### src/rtl/i2c_byte_sequencer_if.sv
// Command/result bundle between the I2C master command FSM and the byte sequencer.
// master = command FSM side, slave = byte sequencer side.
interface i2c_byte_sequencer_if #(
    parameter int NBITS = 8
);
    logic             cmd_valid;
    logic             cmd_ready;
    logic             cmd_rd;
    logic [NBITS-1:0] cmd_data;
    logic             cmd_ack;
    logic             busy;
    logic             done;
    logic [NBITS-1:0] rx_data;
    logic             ack_rx;
    logic             arb_lost;

    modport master (
        output cmd_valid,
        output cmd_rd,
        output cmd_data,
        output cmd_ack,
        input  cmd_ready,
        input  busy,
        input  done,
        input  rx_data,
        input  ack_rx,
        input  arb_lost
    );

    modport slave (
        input  cmd_valid,
        input  cmd_rd,
        input  cmd_data,
        input  cmd_ack,
        output cmd_ready,
        output busy,
        output done,
        output rx_data,
        output ack_rx,
        output arb_lost
    );
endinterface

### src/rtl/i2c_byte_sequencer.sv
// I2C byte sequencer: drives an external 8-bit shift register through one data byte + ACK slot.
// Optional arbitration-lost detection on TX bytes is enabled by defining I2C_ARB_LOST_EN.
module i2c_byte_sequencer #(
    parameter int NBITS = 8,
    parameter int CNT_W = $clog2(NBITS) + 1
) (
    input  logic             clk,
    input  logic             Clear,
    i2c_byte_sequencer_if.slave cmd,
    input  logic             bit_tick,
    input  logic             sample_tick,
    input  logic             sda_in,
    output logic             sda_out,
    output logic [2:0]       sr_sel,
    output logic [NBITS-1:0] sr_d,
    output logic             sr_msb_in,
    output logic             sr_lsb_in,
    input  logic [NBITS-1:0] sr_q
);

    localparam logic [1:0] S_IDLE = 2'd0;
    localparam logic [1:0] S_DATA = 2'd1;
    localparam logic [1:0] S_ACK  = 2'd2;
    localparam logic [1:0] S_DONE = 2'd3;

    localparam logic [2:0] SEL_HOLD = 3'd0;
    localparam logic [2:0] SEL_LOAD = 3'd1;
    localparam logic [2:0] SEL_SHL  = 3'd3;

    localparam logic [CNT_W-1:0] LAST_BIT = CNT_W'(NBITS - 1);

    logic [1:0]       state;
    logic [CNT_W-1:0] bit_cnt;
    logic             samp;
    logic             rd_q;
    logic             cack_q;
    logic [NBITS-1:0] rx_q;
    logic             ackrx_q;

    logic             accept;
    logic             shift_bit;
    logic             last_bit;
    logic             arb_hit;

    assign accept    = (state == S_IDLE) && cmd.cmd_valid;
    // A bit strobe coinciding with its sample strobe takes the live line value.
    assign shift_bit = sample_tick ? sda_in : samp;
    assign last_bit  = (bit_cnt == LAST_BIT);

    assign cmd.cmd_ready = (state == S_IDLE);
    assign cmd.busy      = (state != S_IDLE);
    assign cmd.done      = (state == S_DONE);
    assign cmd.rx_data   = rx_q;
    assign cmd.ack_rx    = ackrx_q;

    assign sr_d      = cmd.cmd_rd ? {NBITS{1'b1}} : cmd.cmd_data;
    assign sr_msb_in = 1'b0;
    assign sr_lsb_in = shift_bit;

`ifdef I2C_ARB_LOST_EN
    logic arb_q;

    // Another master pulled SDA low while we released it: we lost the bus.
    assign arb_hit = (state == S_DATA) && !rd_q && sample_tick
                     && sda_out && !sda_in;

    // Sticky arbitration-lost flag, cleared when the next command is taken.
    always_ff @(posedge clk) begin
        if (!Clear) begin
            arb_q <= 1'b0;
        end else if (accept) begin
            arb_q <= 1'b0;
        end else if (arb_hit) begin
            arb_q <= 1'b1;
        end
    end

    assign cmd.arb_lost = arb_q;
`else
    assign arb_hit      = 1'b0;
    assign cmd.arb_lost = 1'b0;
`endif

    // Shift-register control: load on accept, shift on each data bit strobe.
    always_comb begin
        sr_sel = SEL_HOLD;
        if (accept) begin
            sr_sel = SEL_LOAD;
        end else if ((state == S_DATA) && bit_tick && !arb_hit) begin
            sr_sel = SEL_SHL;
        end
    end

    // SDA drive: register MSB during data, ACK/NACK on RX, released otherwise.
    always_comb begin
        sda_out = 1'b1;
        unique case (state)
            S_DATA:  sda_out = sr_q[NBITS-1];
            S_ACK:   sda_out = rd_q ? cack_q : 1'b1;
            default: sda_out = 1'b1;
        endcase
    end

    // Byte sequencing: IDLE -> DATA -> ACK -> DONE -> IDLE.
    always_ff @(posedge clk) begin
        if (!Clear) begin
            state   <= S_IDLE;
            bit_cnt <= '0;
            rd_q    <= 1'b0;
            cack_q  <= 1'b1;
        end else begin
            unique case (state)
                S_IDLE: begin
                    if (accept) begin
                        rd_q    <= cmd.cmd_rd;
                        cack_q  <= cmd.cmd_ack;
                        bit_cnt <= '0;
                        state   <= S_DATA;
                    end
                end
                S_DATA: begin
                    if (arb_hit) begin
                        state <= S_DONE;
                    end else if (bit_tick) begin
                        bit_cnt <= bit_cnt + CNT_W'(1);
                        if (last_bit) begin
                            state <= S_ACK;
                        end
                    end
                end
                S_ACK: begin
                    if (bit_tick) begin
                        state <= S_DONE;
                    end
                end
                default: begin
                    state <= S_IDLE;
                end
            endcase
        end
    end

    // Sampled SDA value, consumed by the following bit strobe.
    always_ff @(posedge clk) begin
        if (!Clear) begin
            samp <= 1'b1;
        end else if ((state == S_DATA) && sample_tick) begin
            samp <= sda_in;
        end
    end

    // Received byte: the completed register value as the last bit shifts in.
    always_ff @(posedge clk) begin
        if (!Clear) begin
            rx_q <= '0;
        end else if ((state == S_DATA) && bit_tick && last_bit
                     && rd_q && !arb_hit) begin
            rx_q <= {sr_q[NBITS-2:0], shift_bit};
        end
    end

    // Slave ACK after a transmitted byte.
    always_ff @(posedge clk) begin
        if (!Clear) begin
            ackrx_q <= 1'b1;
        end else if ((state == S_ACK) && !rd_q && sample_tick) begin
            ackrx_q <= sda_in;
        end
    end

endmodule

### src/flat_wrapper.sv
// flat-port wrapper written by rule: the top's interface ports become plain ports
module i2c_byte_sequencer_flat 
#(
    parameter int NBITS = 8,
    parameter int CNT_W = $clog2(NBITS) + 1
)
  (clk, Clear, bit_tick, sample_tick, sda_in, sda_out, sr_sel, sr_d, sr_msb_in, sr_lsb_in, sr_q, cmd_cmd_valid, cmd_cmd_rd, cmd_cmd_data, cmd_cmd_ack, cmd_cmd_ready, cmd_busy, cmd_done, cmd_rx_data, cmd_ack_rx, cmd_arb_lost);
  i2c_byte_sequencer_if #(.NBITS(NBITS)) cmd_i ();
  input  logic clk;
  input  logic Clear;
  input  logic bit_tick;
  input  logic sample_tick;
  input  logic sda_in;
  output logic sda_out;
  output logic [2:0] sr_sel;
  output logic [NBITS-1:0] sr_d;
  output logic sr_msb_in;
  output logic sr_lsb_in;
  input  logic [NBITS-1:0] sr_q;
  input wire logic [$bits(cmd_i.cmd_valid)-1:0] cmd_cmd_valid;
  input wire logic [$bits(cmd_i.cmd_rd)-1:0] cmd_cmd_rd;
  input wire logic [$bits(cmd_i.cmd_data)-1:0] cmd_cmd_data;
  input wire logic [$bits(cmd_i.cmd_ack)-1:0] cmd_cmd_ack;
  output wire logic [$bits(cmd_i.cmd_ready)-1:0] cmd_cmd_ready;
  output wire logic [$bits(cmd_i.busy)-1:0] cmd_busy;
  output wire logic [$bits(cmd_i.done)-1:0] cmd_done;
  output wire logic [$bits(cmd_i.rx_data)-1:0] cmd_rx_data;
  output wire logic [$bits(cmd_i.ack_rx)-1:0] cmd_ack_rx;
  output wire logic [$bits(cmd_i.arb_lost)-1:0] cmd_arb_lost;
  assign cmd_i.cmd_valid = cmd_cmd_valid;
  assign cmd_i.cmd_rd = cmd_cmd_rd;
  assign cmd_i.cmd_data = cmd_cmd_data;
  assign cmd_i.cmd_ack = cmd_cmd_ack;
  assign cmd_cmd_ready = cmd_i.cmd_ready;
  assign cmd_busy = cmd_i.busy;
  assign cmd_done = cmd_i.done;
  assign cmd_rx_data = cmd_i.rx_data;
  assign cmd_ack_rx = cmd_i.ack_rx;
  assign cmd_arb_lost = cmd_i.arb_lost;
  i2c_byte_sequencer #(.NBITS(NBITS), .CNT_W(CNT_W)) u_core (.clk(clk), .Clear(Clear), .cmd(cmd_i), .bit_tick(bit_tick), .sample_tick(sample_tick), .sda_in(sda_in), .sda_out(sda_out), .sr_sel(sr_sel), .sr_d(sr_d), .sr_msb_in(sr_msb_in), .sr_lsb_in(sr_lsb_in), .sr_q(sr_q));
endmodule
### config.mk
export PLATFORM = asap7
export DESIGN_NAME = i2c_byte_sequencer_flat
export DESIGN_NICKNAME = d
export VERILOG_FILES = /design/src/rtl/i2c_byte_sequencer_if.sv /design/src/rtl/i2c_byte_sequencer.sv /design/src/flat_wrapper.sv
export SDC_FILE = /design/constraint.sdc
export NUM_CORES = 1
export LEC_CHECK = 0
export ABC_CLOCK_PERIOD_IN_PS = 170
export BUFFER_PORTS_ARGS = -buffer_cell BUFx2_ASAP7_75t_R
export CAP_MARGIN = 20
export CORE_MARGIN = 1
export CORE_UTILIZATION = 48
export CORNER = BC
export DETAILED_ROUTE_END_ITERATION = 8
export GPL_TIMING_DRIVEN = 0
export HOLD_SLACK_MARGIN = 2.0
export PLACE_DENSITY = 0.81
export SETUP_SLACK_MARGIN = 10.0
export SKIP_CTS_REPAIR_TIMING = 1
export SYNTH_ARGS = -nofsm -noshare
export SYNTH_HDL_FRONTEND = slang
export SYNTH_SLANG_ARGS = --single-unit
export TNS_END_PERCENT = 10
### constraint.sdc
# times in ps, capacitances in fF
create_clock -name clk -period 170 [get_ports clk]
set_input_delay 17 -clock clk [delete_from_list [all_inputs] [get_ports clk]]
set_output_delay 17 -clock clk [all_outputs]
set_load 0.5 [all_outputs]
# ---- Word-level counts from Yosys, hierarchy flattened
# Cells that the tools add are included.
# W data, S select, Z words.
dict set report totals {
  out_inout_bits 27
  regBits 18
  wordCells 44
  inputBits 24
}
dict set report classes {
  reduce_logical 14
  n_addsub 1
  n_eq_ne 8
  muxes 14
}
# operator n
set ops {}
lappend ops {{$mux W2} 5}
lappend ops {{$mux W4} 2}
lappend ops {{$mux W8} 1}
lappend ops {{$pmux W4 S2} 1}
lappend ops {{$logic_and A1 B1 Y1} 7}
lappend ops {{$pmux W2 S3} 1}
lappend ops {{$add A4 B1 Y4 const B} 1}
lappend ops {{$eq A2 B2 Y1 const B} 2}
lappend ops {{$eq A4 B3 Y1 const B} 1}
lappend ops {{$ne A2 B1 Y1 const B} 2}
lappend ops {{$ne A2 B2 Y1 const B} 2}
lappend ops {{$reduce_and A4 Y1} 1}
lappend ops {{$reduce_bool A2 Y1} 2}
lappend ops {{$mux W3} 1}
lappend ops {{$reduce_and A3 Y1} 1}
lappend ops {{$eq A2 B1 Y1 const B} 1}
lappend ops {{$logic_not A2 Y1} 1}
lappend ops {{$mux W1} 2}
lappend ops {{$pmux W1 S2} 1}
lappend ops {{$reduce_and A2 Y1} 1}
lappend ops {{$logic_not A1 Y1} 1}

# ---- Logic depth before layout (Yosys ltp)
# Gate-level depths: netlist (run 1).
dict set report logic_depth {
  depth_word 4
  ltp_mapped 6
  depth_no_buf 5
}

# ---- Least setup slack after synthesis (run 1)
# OpenSTA, ideal clock, no wires.
dict set report synth_timing {
  kind {register to register}
  from {reg u_core.bit_cnt[1]}
  to {reg u_core.rx_q[1] (netlist: u_core.cmd.rx_data[1])}
  arrival_time_ps 146.5
  slack_ps 8.3
  synth_period_minus_slack_ps 161.7
  t_required_ps 154.8
  path_stages_with_launch 6
  path_buffers 1
  setup_time_ps 15.2
  path_cell_list {DFFHQNx1 -> OR3x1 -> OR2x2 -> BUFx8 -> NOR2x1 -> OA211x2}
}
dict set report synth_between {
  elab_chain_len 3
}
# item line
set synth_rtl {}
lappend synth_rtl {{start, declared} i2c_byte_sequencer.sv:33} ;# logic [CNT_W-1:0] bit_cnt;
lappend synth_rtl {{start signal, assigned} i2c_byte_sequencer.sv:125} ;# bit_cnt <= bit_cnt + CNT_W'(1);
lappend synth_rtl {{$eq A4 B3 Y1} i2c_byte_sequencer.sv:48} ;# assign last_bit = (bit_cnt == LAST_BIT);
lappend synth_rtl {{$logic_and A1 B1 Y1} i2c_byte_sequencer.sv:156} ;# end else if ((state == S_DATA) && bit_tick && last_bit
lappend synth_rtl {{$logic_and A1 B1 Y1} i2c_byte_sequencer.sv:157} ;# && rd_q && !arb_hit) begin
lappend synth_rtl {{end signal, assigned} i2c_byte_sequencer.sv:158} ;# rx_q <= {sr_q[NBITS-2:0], shift_bit};
lappend synth_rtl {{end, declared} i2c_byte_sequencer.sv:37} ;# logic [NBITS-1:0] rx_q;
# No other way between the ends.
# A chain may end at the register's enable or synchronous reset.

# ---- Final worst setup path (run 1)
dict set report layout_timing {
  from {reg u_core.state[1]}
  to {reg u_core.rx_q[1] (netlist: u_core.cmd.rx_data[1])}
}
dict set report layout_between {
  elab_chain_len 4
}
# item line
set layout_rtl {}
lappend layout_rtl {{start, declared} i2c_byte_sequencer.sv:32} ;# logic [1:0] state;
lappend layout_rtl {{start signal, assigned} i2c_byte_sequencer.sv:107} ;# state <= S_IDLE;
lappend layout_rtl {{start signal, assigned} i2c_byte_sequencer.sv:118} ;# state <= S_DATA;
lappend layout_rtl {{start signal, assigned} i2c_byte_sequencer.sv:123} ;# state <= S_DONE;
lappend layout_rtl {{$eq A2 B1 Y1} i2c_byte_sequencer.sv:156}
lappend layout_rtl {{$logic_and A1 B1 Y1 (2 in a row)} i2c_byte_sequencer.sv:156}
lappend layout_rtl {{$logic_and A1 B1 Y1} i2c_byte_sequencer.sv:157}
# No other way between the ends.

==> out/results.txt, run 1 <==
The run finished, with violations left. The checks that failed: negative setup slack. STA puts the critical path data required time at 196 ps. The tools report the critical path capture point as u_core.cmd.rx_data[1]. Port buffering added 47 buffers. The tools report the final setup skew as 2.69 ps.

The worst ir drop on vdd was 8.09 mV; the largest net degree at the start of global routing was 11. The die is 7.49 um wide. The layout cell share with drive strength beyond 1 was 0.582; the sum of M3 wire segment lengths after detailed routing was 138 um. After detailed routing, the average wire length per cell comes to 1.43 um. Sorting the synthesized cells by area gives the leading types as DFFHQNx1, OA211x2, INVx1. The routed layout has 1267 vias. Clock-pin slew was measured on the worst setup and hold paths at 24 ps. Power per standard cell area: 15500 nW/um^2. Clock latency of the later-clocked register in the worst-skew pair: 34 ps. The run gives 0 as the max-slew violation total from the final report. Die outline area: 56.1 um^2. In the synthesized netlist the dominant register cell turns out to be DFFHQNx1. The tools report the post-detailed-placement half-perimeter wirelength as 251 um. The tool flagged a number of max-cap violations equal to 0. The tools report the launch instance of the worst register-to-register path as u_core.state[1]. No sink is reached through more buffers than the 2 on the longest clock path.

The count of cell types in the netlist came out at 26. The number of standard cells after synthesis came out at 122. For this run, the detailed router's first-pass iteration total came to 3. The tools report the mapped cell area as 14.5 um^2.

After floorplanning, the core was divided into 20 placement rows. The vertical die dimension was 7.49 um; the maximum single-stage delay on the critical path was 42 ps. Number of warning messages in the yosys log: 1. In this run the worst path has a maximum fanout of 8.

The sort of element at the start of the critical path was a flip-flop. The run gives 0.492 as the initial core utilization. The average via count per standard cell is 5.71, and the worst slew slack as a fraction of its limit is 0.893. TritonCTS built the clock tree. Wire length reported by the detailed router: 318 um.

The tools report the final design utilization as 0.691. The worst path needs 171 ps of the cycle, external delays included. The worst setup path is captured at a flip-flop. The worst setup path is of the reg2reg kind. The run gives 0 as the hold violation total from the final report.

The synthesis-stage register bit count is 18. Cell repeated most along the worst path: BUFx6f. At the pin with the least slew margin, the transition time is 34.3 ps. Tracing the worst setup path back leads to its startpoint at u_core.state[1]. Static timing analysis puts the maximum clock frequency at 5.85 GHz. For this design the top-level I/O count stands at 51. Counting every sink on the clock net gives 18. Number of nets with antenna violations after detailed routing: 0. The iteration-0 DRC count of the detailed router is 54.

The reg-to-reg endpoint is u_core.cmd.rx_data[1]. In the final design database the tool counted 207 nets. Hold timing on the final database bottoms out at a slack of 5.35 ps.

The number of inserted diodes was 0; the total overflow reported by the global router was 0. Setup repair after global routing could not meet its margin everywhere. The H-tree depth was 1; the endpoint arrival time on the critical path was 197 ps. The area share of the largest cell type after synthesis was 0.363; the post-route DRC violation count was 0. In the final routing, the length of wire on M2 measures 110 um. Clock tree root driver cell: BUFx2.

The class of the most critical hold timing path was in2reg. For the setup-violating endpoint count in the final report, the log shows 2. Setup slack after layout: -1.06 ps. Via count of the first global-routing pass: 1144.

The first-pass GRT wire length is 503 um. The post-synthesis average cell area came out at 0.119 um^2. The run gives 0.363 as the register area share after synthesis. Registers take 5.25 um^2.

The tools report the area of the core region as 29.5 um^2. The run gives 0.000315 W as the overall power. The signal on the critical path passes through BUFx6f > INVx6 > BUFx6f > OR4x1 > BUFx3 > NOR2x2 > OA211x2. The library cell with the largest summed area after synthesis is DFFHQNx1. The fraction of registers with async set or reset after synthesis is 0, and the combined area of the multi-input logic cells is 7.42 um^2. The analysis attributes to cell leakage a power of 14.5 nW. The post-route fraction of the period consumed by the critical path came out at 1.01.

For flop-to-flop paths, the worst setup slack is -1 ps. Counting instances in the post-synthesis netlist gives the leading cell types as INVx1, DFFHQNx1, OA211x2. The total routing resource utilization after global routing is 0.0684. The congestion estimate from routability-driven global placement came to 0.554. The most common cell in the netlist is INVx1. The area growth from synthesis to layout is 40.6%, and the TritonCTS buffer count is 3. The total length of routed M4 wires is 53 um. The slowest stage of the critical path is the DFFHQNx1 cell. The number of fill cells in the layout was 174. The worst register-to-register path has a depth of 7.
[critical path: cells and delay by family (launching register included)]
family	cells	cell delay, ps
AND/OR/NAND/NOR	2	44
AO/OA/AOI/OAI	1	23
flip-flops	1	42
buffers and inverters	4	52
[registers in the layout, summed over array words and instances, names as in the netlist]
name,flops
u_core.bit_cnt,4
u_core.cack_q,1
u_core.cmd.ack_rx,1
u_core.cmd.rx_data,8
u_core.rd_q,1
u_core.samp,1
u_core.state,2
[metrics by stage]
step | TNS (ps) | cells | instance area, um^2 | setup WS [ps]
after floorplan | 0 | 124 | 14.6 | 10.6
after detailed placement | 0 | 211 | 19.2 | 3.76
after global routing | -21.8 | 222 | 20.4 | -4.34
final | -1.42 | 222 | 20.4 | -1.06
after global placement | 0 | 211 | 19.2 | 5.98
after CTS | -6.88 | 215 | 19.6 | -6.71
[metal layers]
metal / track usage / share of wire / up-vias
M3: 0.117 / 0.43 / 99
M5: 0.0363 / 0.050 / 0
M2: 0.137 / 0.35 / 628
M4: 0.0508 / 0.17 / 20
M6: 0 / 0 / 0
M1: - / - / 520
M7: 0 / 0 / -
[report_power, final]
| part | switching (W) | internal, W | leakage [nW] |
|---|---|---|---|
| registers | 0.00000207 | 0.000162 | 2.84 |
| clock network | 0.0000522 | 0.0000381 | 0.217 |
| logic | 0.0000269 | 0.0000340 | 11.4 |
| total | 0.0000813 | 0.000234 | 14.5 |
[cell type report]
cell class | instances | share of cell area
Multi-Input combinational cell | 73 | 0.365
Sequential cell | 18 | 0.258
Timing Repair Buffer | 54 | 0.201
Tap cell | 40 | 0.0573
Inverter | 22 | 0.0523
Buffer | 8 | 0.0444
Clock buffer | 4 | 0.0165
Tie cell | 3 | 0.00645
[how the worst min path moves through the flow]
stage | depth (start not counted) | slack [ps] | end | startpoint
CTS | 3 | -6 | u_core.cack_q | cmd_cmd_ack
global placement | 3 | 33 | u_core.cack_q | cmd_cmd_ack
finish | 3 | 5 | u_core.bit_cnt[1] | cmd_cmd_valid
detailed placement | 3 | 34 | u_core.cack_q | cmd_cmd_ack
global route | 4 | 6 | u_core.cack_q | cmd_cmd_ack
floorplan | 2 | 21 | u_core.cack_q | cmd_cmd_ack
[cells in the final DEF, fill, tap and decap left out]
| master | instances |
|---|---|
| OR3x1 | 10 |
| OR2x2 | 9 |
| AND4x1 | 1 |
| AND5x1 | 1 |
| BUFx2 | 55 |
| OR4x1 | 2 |
| AOI21x1 | 2 |
| OA211x2 | 13 |
| OA21x2 | 5 |
| XNOR2x2 | 1 |
| AND2x4 | 1 |
| INVx6 | 1 |
| BUFx4f | 1 |
| NOR2x2 | 1 |
| OA31x2 | 1 |
| AND4x2 | 1 |
| AO21x1 | 3 |
| DFFHQNx1 | 18 |
| BUFx8 | 1 |
| INVx2 | 2 |
| INVx1 | 19 |
| BUFx3 | 5 |
| BUFx6f | 4 |
| AND3x2 | 1 |
| OAI21x1 | 3 |
| AND2x2 | 4 |
| NOR2x1 | 4 |
| AND3x1 | 6 |
| TIELOx1 | 3 |
| NAND2x1 | 4 |
[cell families after synthesis]
kind of cell	count (synthesis)	share of synthesized area
DFF	18	0.363
and+or+nand+nor	45	0.279
buffers and inverters	30	0.131
xor gates and xnor gates	1	0.0111
other	1	0.00302
AOI/OAI and AO/OA	27	0.213
Note: power is estimated with default switching activity, not from simulation.
==> run 2: changes to the inputs <==
--- a/config.mk
+++ b/config.mk
@@ -11,3 +11,3 @@
 export CORE_MARGIN = 1
-export CORE_UTILIZATION = 48
+export CORE_UTILIZATION = 28
 export CORNER = BC
@@ -16,4 +16,3 @@
 export HOLD_SLACK_MARGIN = 2.0
-export PLACE_DENSITY = 0.81
-export SETUP_SLACK_MARGIN = 10.0
+export SETUP_SLACK_MARGIN = 30.0
 export SKIP_CTS_REPAIR_TIMING = 1
--- a/constraint.sdc
+++ b/constraint.sdc
@@ -4,2 +4,2 @@
 set_output_delay 17 -clock clk [all_outputs]
-set_load 0.5 [all_outputs]
+set_load 1 [all_outputs]
==> run 2 against run 1 <==
  * The flow now finishes without violations
  * Sequential cell count unchanged
  * Critical path type is now reg2out
  * Design area increased by 1.5%
  * Largest cell class unchanged
  * Total power about the same
  * Die area increased by 50%
==> out/results.txt, run 2 (synthesis gave the netlist of run 1 again) <==
The switching power total came out at 0.0000820 W (was 0.0000813 W). The power per standard cell area was 15300 nW/um^2 (was 15500 nW/um^2). The clock edge transition at the registers on the reported setup and hold paths was 24 ps (about the same). The weighted congestion reported at the end of routability-driven placement came out at 0.513 (was 0.554). The internal power consumption came out at 0.000233 W (was 0.000234 W). The average wire per cell in the routed design is 1.32 um (was 1.43 um), and the number of iterations in the first detailed-routing pass is 2 (was 3). For the M2 routed wirelength after detailed routing, the log shows 133 um (was 110 um). Critical Path, Cell by Cell: BUFx6f > INVx6 > AND2x4 > AND3x1 > AOI21x1 > BUFx3 (was BUFx6f > INVx6 > BUFx6f > OR4x1 > BUFx3 > NOR2x2 > OA211x2). The setup-violating endpoint count in the final report came out at 0 (was 2). The tools report the launch instance of the worst register-to-register path as u_core.state[1] (unchanged). Combined area of the multi-input logic cells: 7.42 um^2 (unchanged). The tools report the startpoint of the worst setup timing path as u_core.state[1] (unchanged). The run gives 0 (unchanged) as the total overflow reported by the global router. The number of nets in the layout was 206 (was 207). Kind of capture point of the worst setup path: an output port (was a flip-flop).

The TritonCTS buffer count is 3 (unchanged), and the worst-case setup slack after placement is 7.22 ps (was 3.76 ps). The cell at the slowest stage of the critical path was DFFHQNx1 (unchanged). The run gives 233 (was 222) as the final non-filler cell total. The clock latency of the later-clocked register in the worst-skew pair was 33 ps (was 34 ps); the total length of routed M4 wires was 45 um (was 53 um). The logs give 118 um (was 138 um) for the sum of M3 wire segment lengths after detailed routing and 3.50 mV (was 8.09 mV) for the worst ir drop on vdd. Count of standard-cell rows: 26 (was 20). The tools report the final setup skew as 2.41 ps (was 2.69 ps).

Class of the most critical hold timing path: in2reg (unchanged). Setup repair after global routing could not meet its margin everywhere. The iteration-0 DRC count of the detailed router was 20 (was 54). The number of nets with antenna violations after detailed routing is 0 (unchanged), and the endpoint arrival time on the critical path is 151 ps (was 197 ps). The logs give 251 um (about the same) for the post-detailed-placement half-perimeter wirelength and 498 um (was 503 um) for the first-pass GRT wire length. The critical setup path kind was reg2out (was reg2reg).

Sort of element at the start of the critical path: a flip-flop (unchanged). The number of ports placed on the die boundary was 51 (unchanged); the H-tree depth was 1 (unchanged). The fraction of power consumed by sequential logic was 0.519 (was 0.520). The tools report the critical hold path startpoint as sample_tick (was cmd_cmd_valid). The tools report the hold violation total from the final report as 0 (unchanged).

The total number of clock tree sinks was 18 (unchanged); the post-layout minimum cycle time was 168 ps (was 171 ps). The run gives 5.94 GHz (was 5.85 GHz) as the highest attainable clock frequency. The die outline width is 9.19 um (was 7.49 um). The flow ran to the end, and the final reports show no timing, DRC or antenna violations. Top library cells by usage in the layout, fill and taps aside: BUFx2, INVx1, DFFHQNx1 (unchanged). The number of flip-flops under the largest register name is 8 (unchanged). The max-slew violation total from the final report is 0 (unchanged).

The worst slew slack as a fraction of its limit was 0.897 (was 0.893); the number of instances in the placed design was 223 (was 211). For the data required time at the worst endpoint, the log shows 153 ps (was 196 ps). The run gives 0 (unchanged) as the post-route DRC violation count. The tools report the via count of the first global-routing pass as 1128 (was 1144). The largest net degree at the start of global routing came out at 11 (unchanged).

The actual slew at the worst max-slew pin is 33.0 ps (was 34.3 ps), and the maximum count of clock buffers along a single path is 2 (unchanged). The number of buffers added on ports is 47 (unchanged). Die outline area: 84.5 um^2 (was 56.1 um^2). Clock tree root driver cell: BUFx2 (unchanged).

The run gives 0.195 (was 0.193) as the relative contribution of combinational cells to total power. The maximum single-stage delay on the critical path is 40 ps (was 42 ps), and the average via count per standard cell is 5.07 (was 5.71). The total routing resource utilization after global routing is 0.0453 (was 0.0684). The switching share of power came out at 0.260 (was 0.258). The area of the core region was 50.0 um^2 (was 29.5 um^2); the overall power was 0.000315 W (about the same). The area growth from synthesis to layout works out to 42.7% (was 40.6%). The initial core utilization is 0.289 (was 0.492). Largest driver fanout on the critical path: 5 (was 8). The setup slack after layout is 1.72 ps (was -1.06 ps). The vertical die dimension is 9.19 um (was 7.49 um), and the register cell area after layout is 5.25 um^2 (unchanged). Number of inserted diodes: 0 (unchanged).

TritonCTS built the clock tree. The reported leakage power is 14.5 nW (about the same). The layout cell share with drive strength beyond 1 was 0.580 (was 0.582); the max-cap check violation count was 0 (unchanged). The wire length reported by the detailed router came out at 308 um (was 318 um). For the number of fill cells in the layout, the log shows 276 (was 174).

The total via count after detailed routing is 1182 (was 1267). The share of total power in the clock network was 0.286 (was 0.287); the post-route fraction of the period consumed by the critical path was 0.990 (was 1.01). The most common library cell in the layout ignoring fill and taps was BUFx2 (unchanged).
## run 2: cell count changes in the layout (fill, tap and decap cells not counted)
cell / delta
BUFx12f: +1
BUFx2: -1
BUFx3: +1
BUFx6f: -1
BUFx8: -1
## run 2: critical path, delay by kind of cell (launching register included)
family,cells,cell delay [ps]
flip-flops,1,40
buffers and inverters,3,37
AND/OR/NAND/NOR,2,33
AO/OA/AOI/OAI,1,7
## run 2: stage by stage
stage | TNS [ps] | cell area (um^2) | hold slack, ps | util
floorplan | 0 | 14.7 | 20.7 | -
global placement | 0 | 19.6 | 33.3 | 0.392
detailed placement | 0 | 19.6 | 33.7 | 0.392
CTS | -7.92 | 19.9 | -4.90 | 0.398
global route | -3.19 | 20.7 | 2.37 | 0.413
finish | 0 | 20.7 | 2.07 | 0.413
## run 2: power groups by stage
stage	clock, W	combinational, W	sequential [W]
after detailed placement	0	0.0000600	0.000170
final	0.0000900	0.0000616	0.000164
after global routing	0.0000952	0.0000648	0.000164
after global placement	0	0.0000601	0.000170
after floorplan	0	0.0000336	0.000170
after CTS	0.0000927	0.0000602	0.000164
## run 2: layout make-up
type                            instances  share of cell area
Tie cell                                3             0.00635
Sequential cell                        18               0.254
Timing Repair Buffer                   53               0.191
Multi-Input combinational cell         73               0.359
Tap cell                               52              0.0734
Clock buffer                            4              0.0162
Buffer                                  8              0.0480
Inverter                               22              0.0515
## run 2: layer usage
layer	GRT usage	up-vias	part of all wire
M7	0	-	0
M6	0	0	0
M5	0.0145	0	0.032
M4	0.0364	14	0.15
M3	0.0717	81	0.38
M2	0.102	569	0.43
M1	-	518	-
## run 2: worst paths after layout
check / end / slack (ps) / cells after the start
hold reg to reg: u_core.cmd.ack_rx / 48 / 3
setup / recovery: sda_out / 2 / 6
setup reg to reg: u_core.cmd.rx_data[3] / 3 / 7
hold / removal: u_core.samp / 2 / 3
==> run 3: changes to the inputs <==
CORE_ASPECT_RATIO = 1.1   (was unset)
==> run 3 against run 2 <==
  * Combinational power grew 3.9%
  * Wire length is 6.2% higher
  * Critical path type unchanged
  * Global-route usage grew 0.31 points
  * Highest routed layer unchanged
  * Register-to-register slack better by 7 ps
  * Cell count increased by 0.86%
==> out/results.txt, run 3 (synthesis gave the netlist of run 1 again) <==
The run finished with clean final reports. The actual slew at the worst max-slew pin is 34.1 ps (was 33.0 ps). The worst hold path endpoint is u_core.bit_cnt[1] (was u_core.samp). Top library cells by usage in the layout, fill and taps aside: BUFx2, INVx1, DFFHQNx1 (unchanged).

The run gives 0 (unchanged) as the post-route DRC violation count. The critical hold path startpoint was cmd_cmd_valid (was sample_tick). The tools report the worst slew slack as a fraction of its limit as 0.893 (was 0.897).

Sort of element at the start of the critical path: a flip-flop (unchanged). The depth of the worst register-to-register path works out to 5 (was 7). The number of buffers added on ports was 47 (unchanged). For the number of nets with antenna violations after detailed routing, the log shows 0 (unchanged). Worst hold slack: 5.56 ps (was 2.07 ps). Vertical die dimension: 9.54 um (was 9.19 um).

The cell family contributing the most delay on the critical path was flip-flops (unchanged). The run gives 2.12 ps (was 2.41 ps) as the final setup skew. M2 routed wirelength after detailed routing: 135 um (was 133 um).

The logs give 0 (unchanged) for the max-cap check violation count and 2 (unchanged) for the number of iterations in the first detailed-routing pass. The data required time at the worst endpoint is 153 ps (about the same). The run gives 33 ps (about the same) as the clock latency of the later-clocked register in the worst-skew pair. The logs give 3 (unchanged) for the TritonCTS buffer count and 0.0000790 W (was 0.0000820 W) for the switching power total.

The area of the core region came out at 49.6 um^2 (was 50.0 um^2). The launch instance of the worst register-to-register path was u_core.bit_cnt[1] (was u_core.state[1]). The power per standard cell area works out to 14400 nW/um^2 (was 15300 nW/um^2).

Class of the most critical hold timing path: in2reg (unchanged). Setup repair after global routing could not meet its margin everywhere. Average wire per cell in the routed design: 1.39 um (was 1.32 um).

Weighted congestion reported at the end of routability-driven placement: 0.551 (was 0.513). The internal power consumption was 0.000221 W (was 0.000233 W); the total overflow reported by the global router was 0 (unchanged). The average via count per standard cell was 5.39 (was 5.07); the total via count after detailed routing was 1266 (was 1182). The layout cell share with drive strength beyond 1 was 0.586 (was 0.580); the setup-violating endpoint count in the final report was 0 (unchanged). The total length of routed M4 wires was 49 um (was 45 um); the max-slew violation total from the final report was 0 (unchanged).

The maximum single-stage delay on the critical path is 40 ps (about the same), and the total routing resource utilization after global routing is 0.0484 (was 0.0453). The logs give 0.546 (was 0.519) for the fraction of power consumed by sequential logic and 153 ps (was 151 ps) for the endpoint arrival time on the critical path. The initial core utilization is 0.292 (was 0.289). The critical setup path kind is reg2out (unchanged). Final non-filler cell total: 235 (was 233). The die outline width was 8.86 um (was 9.19 um). The share of total power in the clock network is 0.240 (was 0.286), and the number of ports placed on the die boundary is 51 (unchanged). Most common library cell in the layout ignoring fill and taps: BUFx2 (unchanged). For the worst reg-to-reg setup slack, the log shows 10 ps (was 3 ps). The cell at the slowest stage of the critical path is DFFHQNx1 (unchanged).

The worst path buffer plus inverter count was 3 (unchanged); the final standard cell area without fillers was 20.9 um^2 (was 20.7 um^2). The first-pass GRT wire length came out at 529 um (was 498 um). The total negative slack is 0 ps (unchanged), and the worst ir drop on vdd is 2.63 mV (was 3.50 mV). Critical Path, Cell by Cell: BUFx6f > INVx6 > AND2x4 > AND3x1 > AOI21x1 > BUFx3 (unchanged).

The die outline area was 84.5 um^2 (about the same). The tools report the kind of capture point of the worst setup path as an output port (unchanged). The post-route fraction of the period consumed by the critical path came out at 0.999 (was 0.990). TritonCTS built the clock tree.

The iteration-0 DRC count of the detailed router was 34 (was 20); the switching share of power was 0.263 (was 0.260). The number of flip-flops under the largest register name was 8 (unchanged); the reported leakage power was 14.8 nW (was 14.5 nW). The tools report the via count of the first global-routing pass as 1187 (was 1128). Number of inserted diodes: 0 (unchanged).

The clock tree root driver cell is BUFx2 (unchanged). The H-tree depth was 1 (unchanged). The run gives 18 (unchanged) as the total number of clock tree sinks. The hold violation total from the final report was 0 (unchanged). The logs give 327 um (was 308 um) for the wire length reported by the detailed router and 2 (unchanged) for the maximum count of clock buffers along a single path. The largest driver fanout on the critical path was 7 (was 5). The largest net degree at the start of global routing was 11 (unchanged); the clock edge transition at the registers on the reported setup and hold paths was 21 ps (was 24 ps).

The number of cells traversed by the worst hold path was 3 (unchanged). The area growth from synthesis to layout is 44.3% (was 42.7%), and the overall power is 0.000300 W (was 0.000315 W). The relative contribution of combinational cells to total power is 0.214 (was 0.195). The run gives 5.89 GHz (was 5.94 GHz) as the highest attainable clock frequency. The run gives 27 (was 26) as the count of standard-cell rows. The reg-to-reg endpoint was u_core.cmd.rx_data[4] (was u_core.cmd.rx_data[3]).

For the cell area reported after detailed placement, the log shows 19.7 um^2 (was 19.6 um^2). The post-layout minimum cycle time was 170 ps (was 168 ps). The number of nets in the layout is 207 (was 206). The logs give 131 um (was 118 um) for the sum of M3 wire segment lengths after detailed routing and 261 um (was 251 um) for the post-detailed-placement half-perimeter wirelength.

The number of instances in the placed design came out at 225 (was 223).
==> run 3: worst max-delay path by stage <==
stage / start / end / slack (ps) / depth (start not counted)
3_3_place_gp: u_core.state[1] / u_core.cmd.rx_data[6] / 7 / 6
3_5_place_dp: u_core.bit_cnt[1] / u_core.cmd.rx_data[6] / 7 / 5
4_1_cts: u_core.state[1] / sda_out / -6 / 6
6_report: u_core.state[1] / sda_out / 0.2 / 6
2_1_floorplan: u_core.state[1] / u_core.cmd.rx_data[1] / 12 / 6
5_1_grt: u_core.state[1] / sda_out / -4 / 6
==> run 3: final cells by class <==
| cell class | instances | area [um^2] |
|---|---|---|
| inverter | 22 | 1.06 |
| sequential | 18 | 5.25 |
| timing repair buffer | 54 | 4.02 |
| multi-input combinational | 73 | 7.64 |
| clock buffer | 3 | 0.219 |
| buffer | 8 | 0.991 |
| tie | 3 | 0.131 |
| fill | 277 | 28.7 |
| tap | 54 | 1.57 |
==> run 3: layer usage <==
metal,track usage,part of all wire
M7,0,0
M6,0,0
M4,0.0375,0.15
M2,0.103,0.41
M3,0.0819,0.40
M5,0.0165,0.037
==> run 3: per-stage QoR <==
step            util  setup WS, ps
3_5_place_dp   0.396          7.04
4_1_cts        0.401         -6.24
3_3_place_gp   0.396          7.06
5_1_grt        0.421         -4.37
2_1_floorplan      -          12.4
6_report       0.421         0.233
==> run 3: worst min-delay path, delay by kind of cell <==
| family | cells | cell delay [ps] |
|---|---|---|
| buf+inv | 1 | 15 |
| simple gates | 2 | 20 |
==> run 3: power by group through the flow <==
stage	clock network [W]	registers (W)	logic [W]
floorplan	0	0.000170	0.0000336
finish	0.0000720	0.000164	0.0000640
global route	0.0000792	0.000164	0.0000673
global placement	0	0.000170	0.0000598
CTS	0.0000748	0.000164	0.0000603
detailed placement	0	0.000170	0.0000601
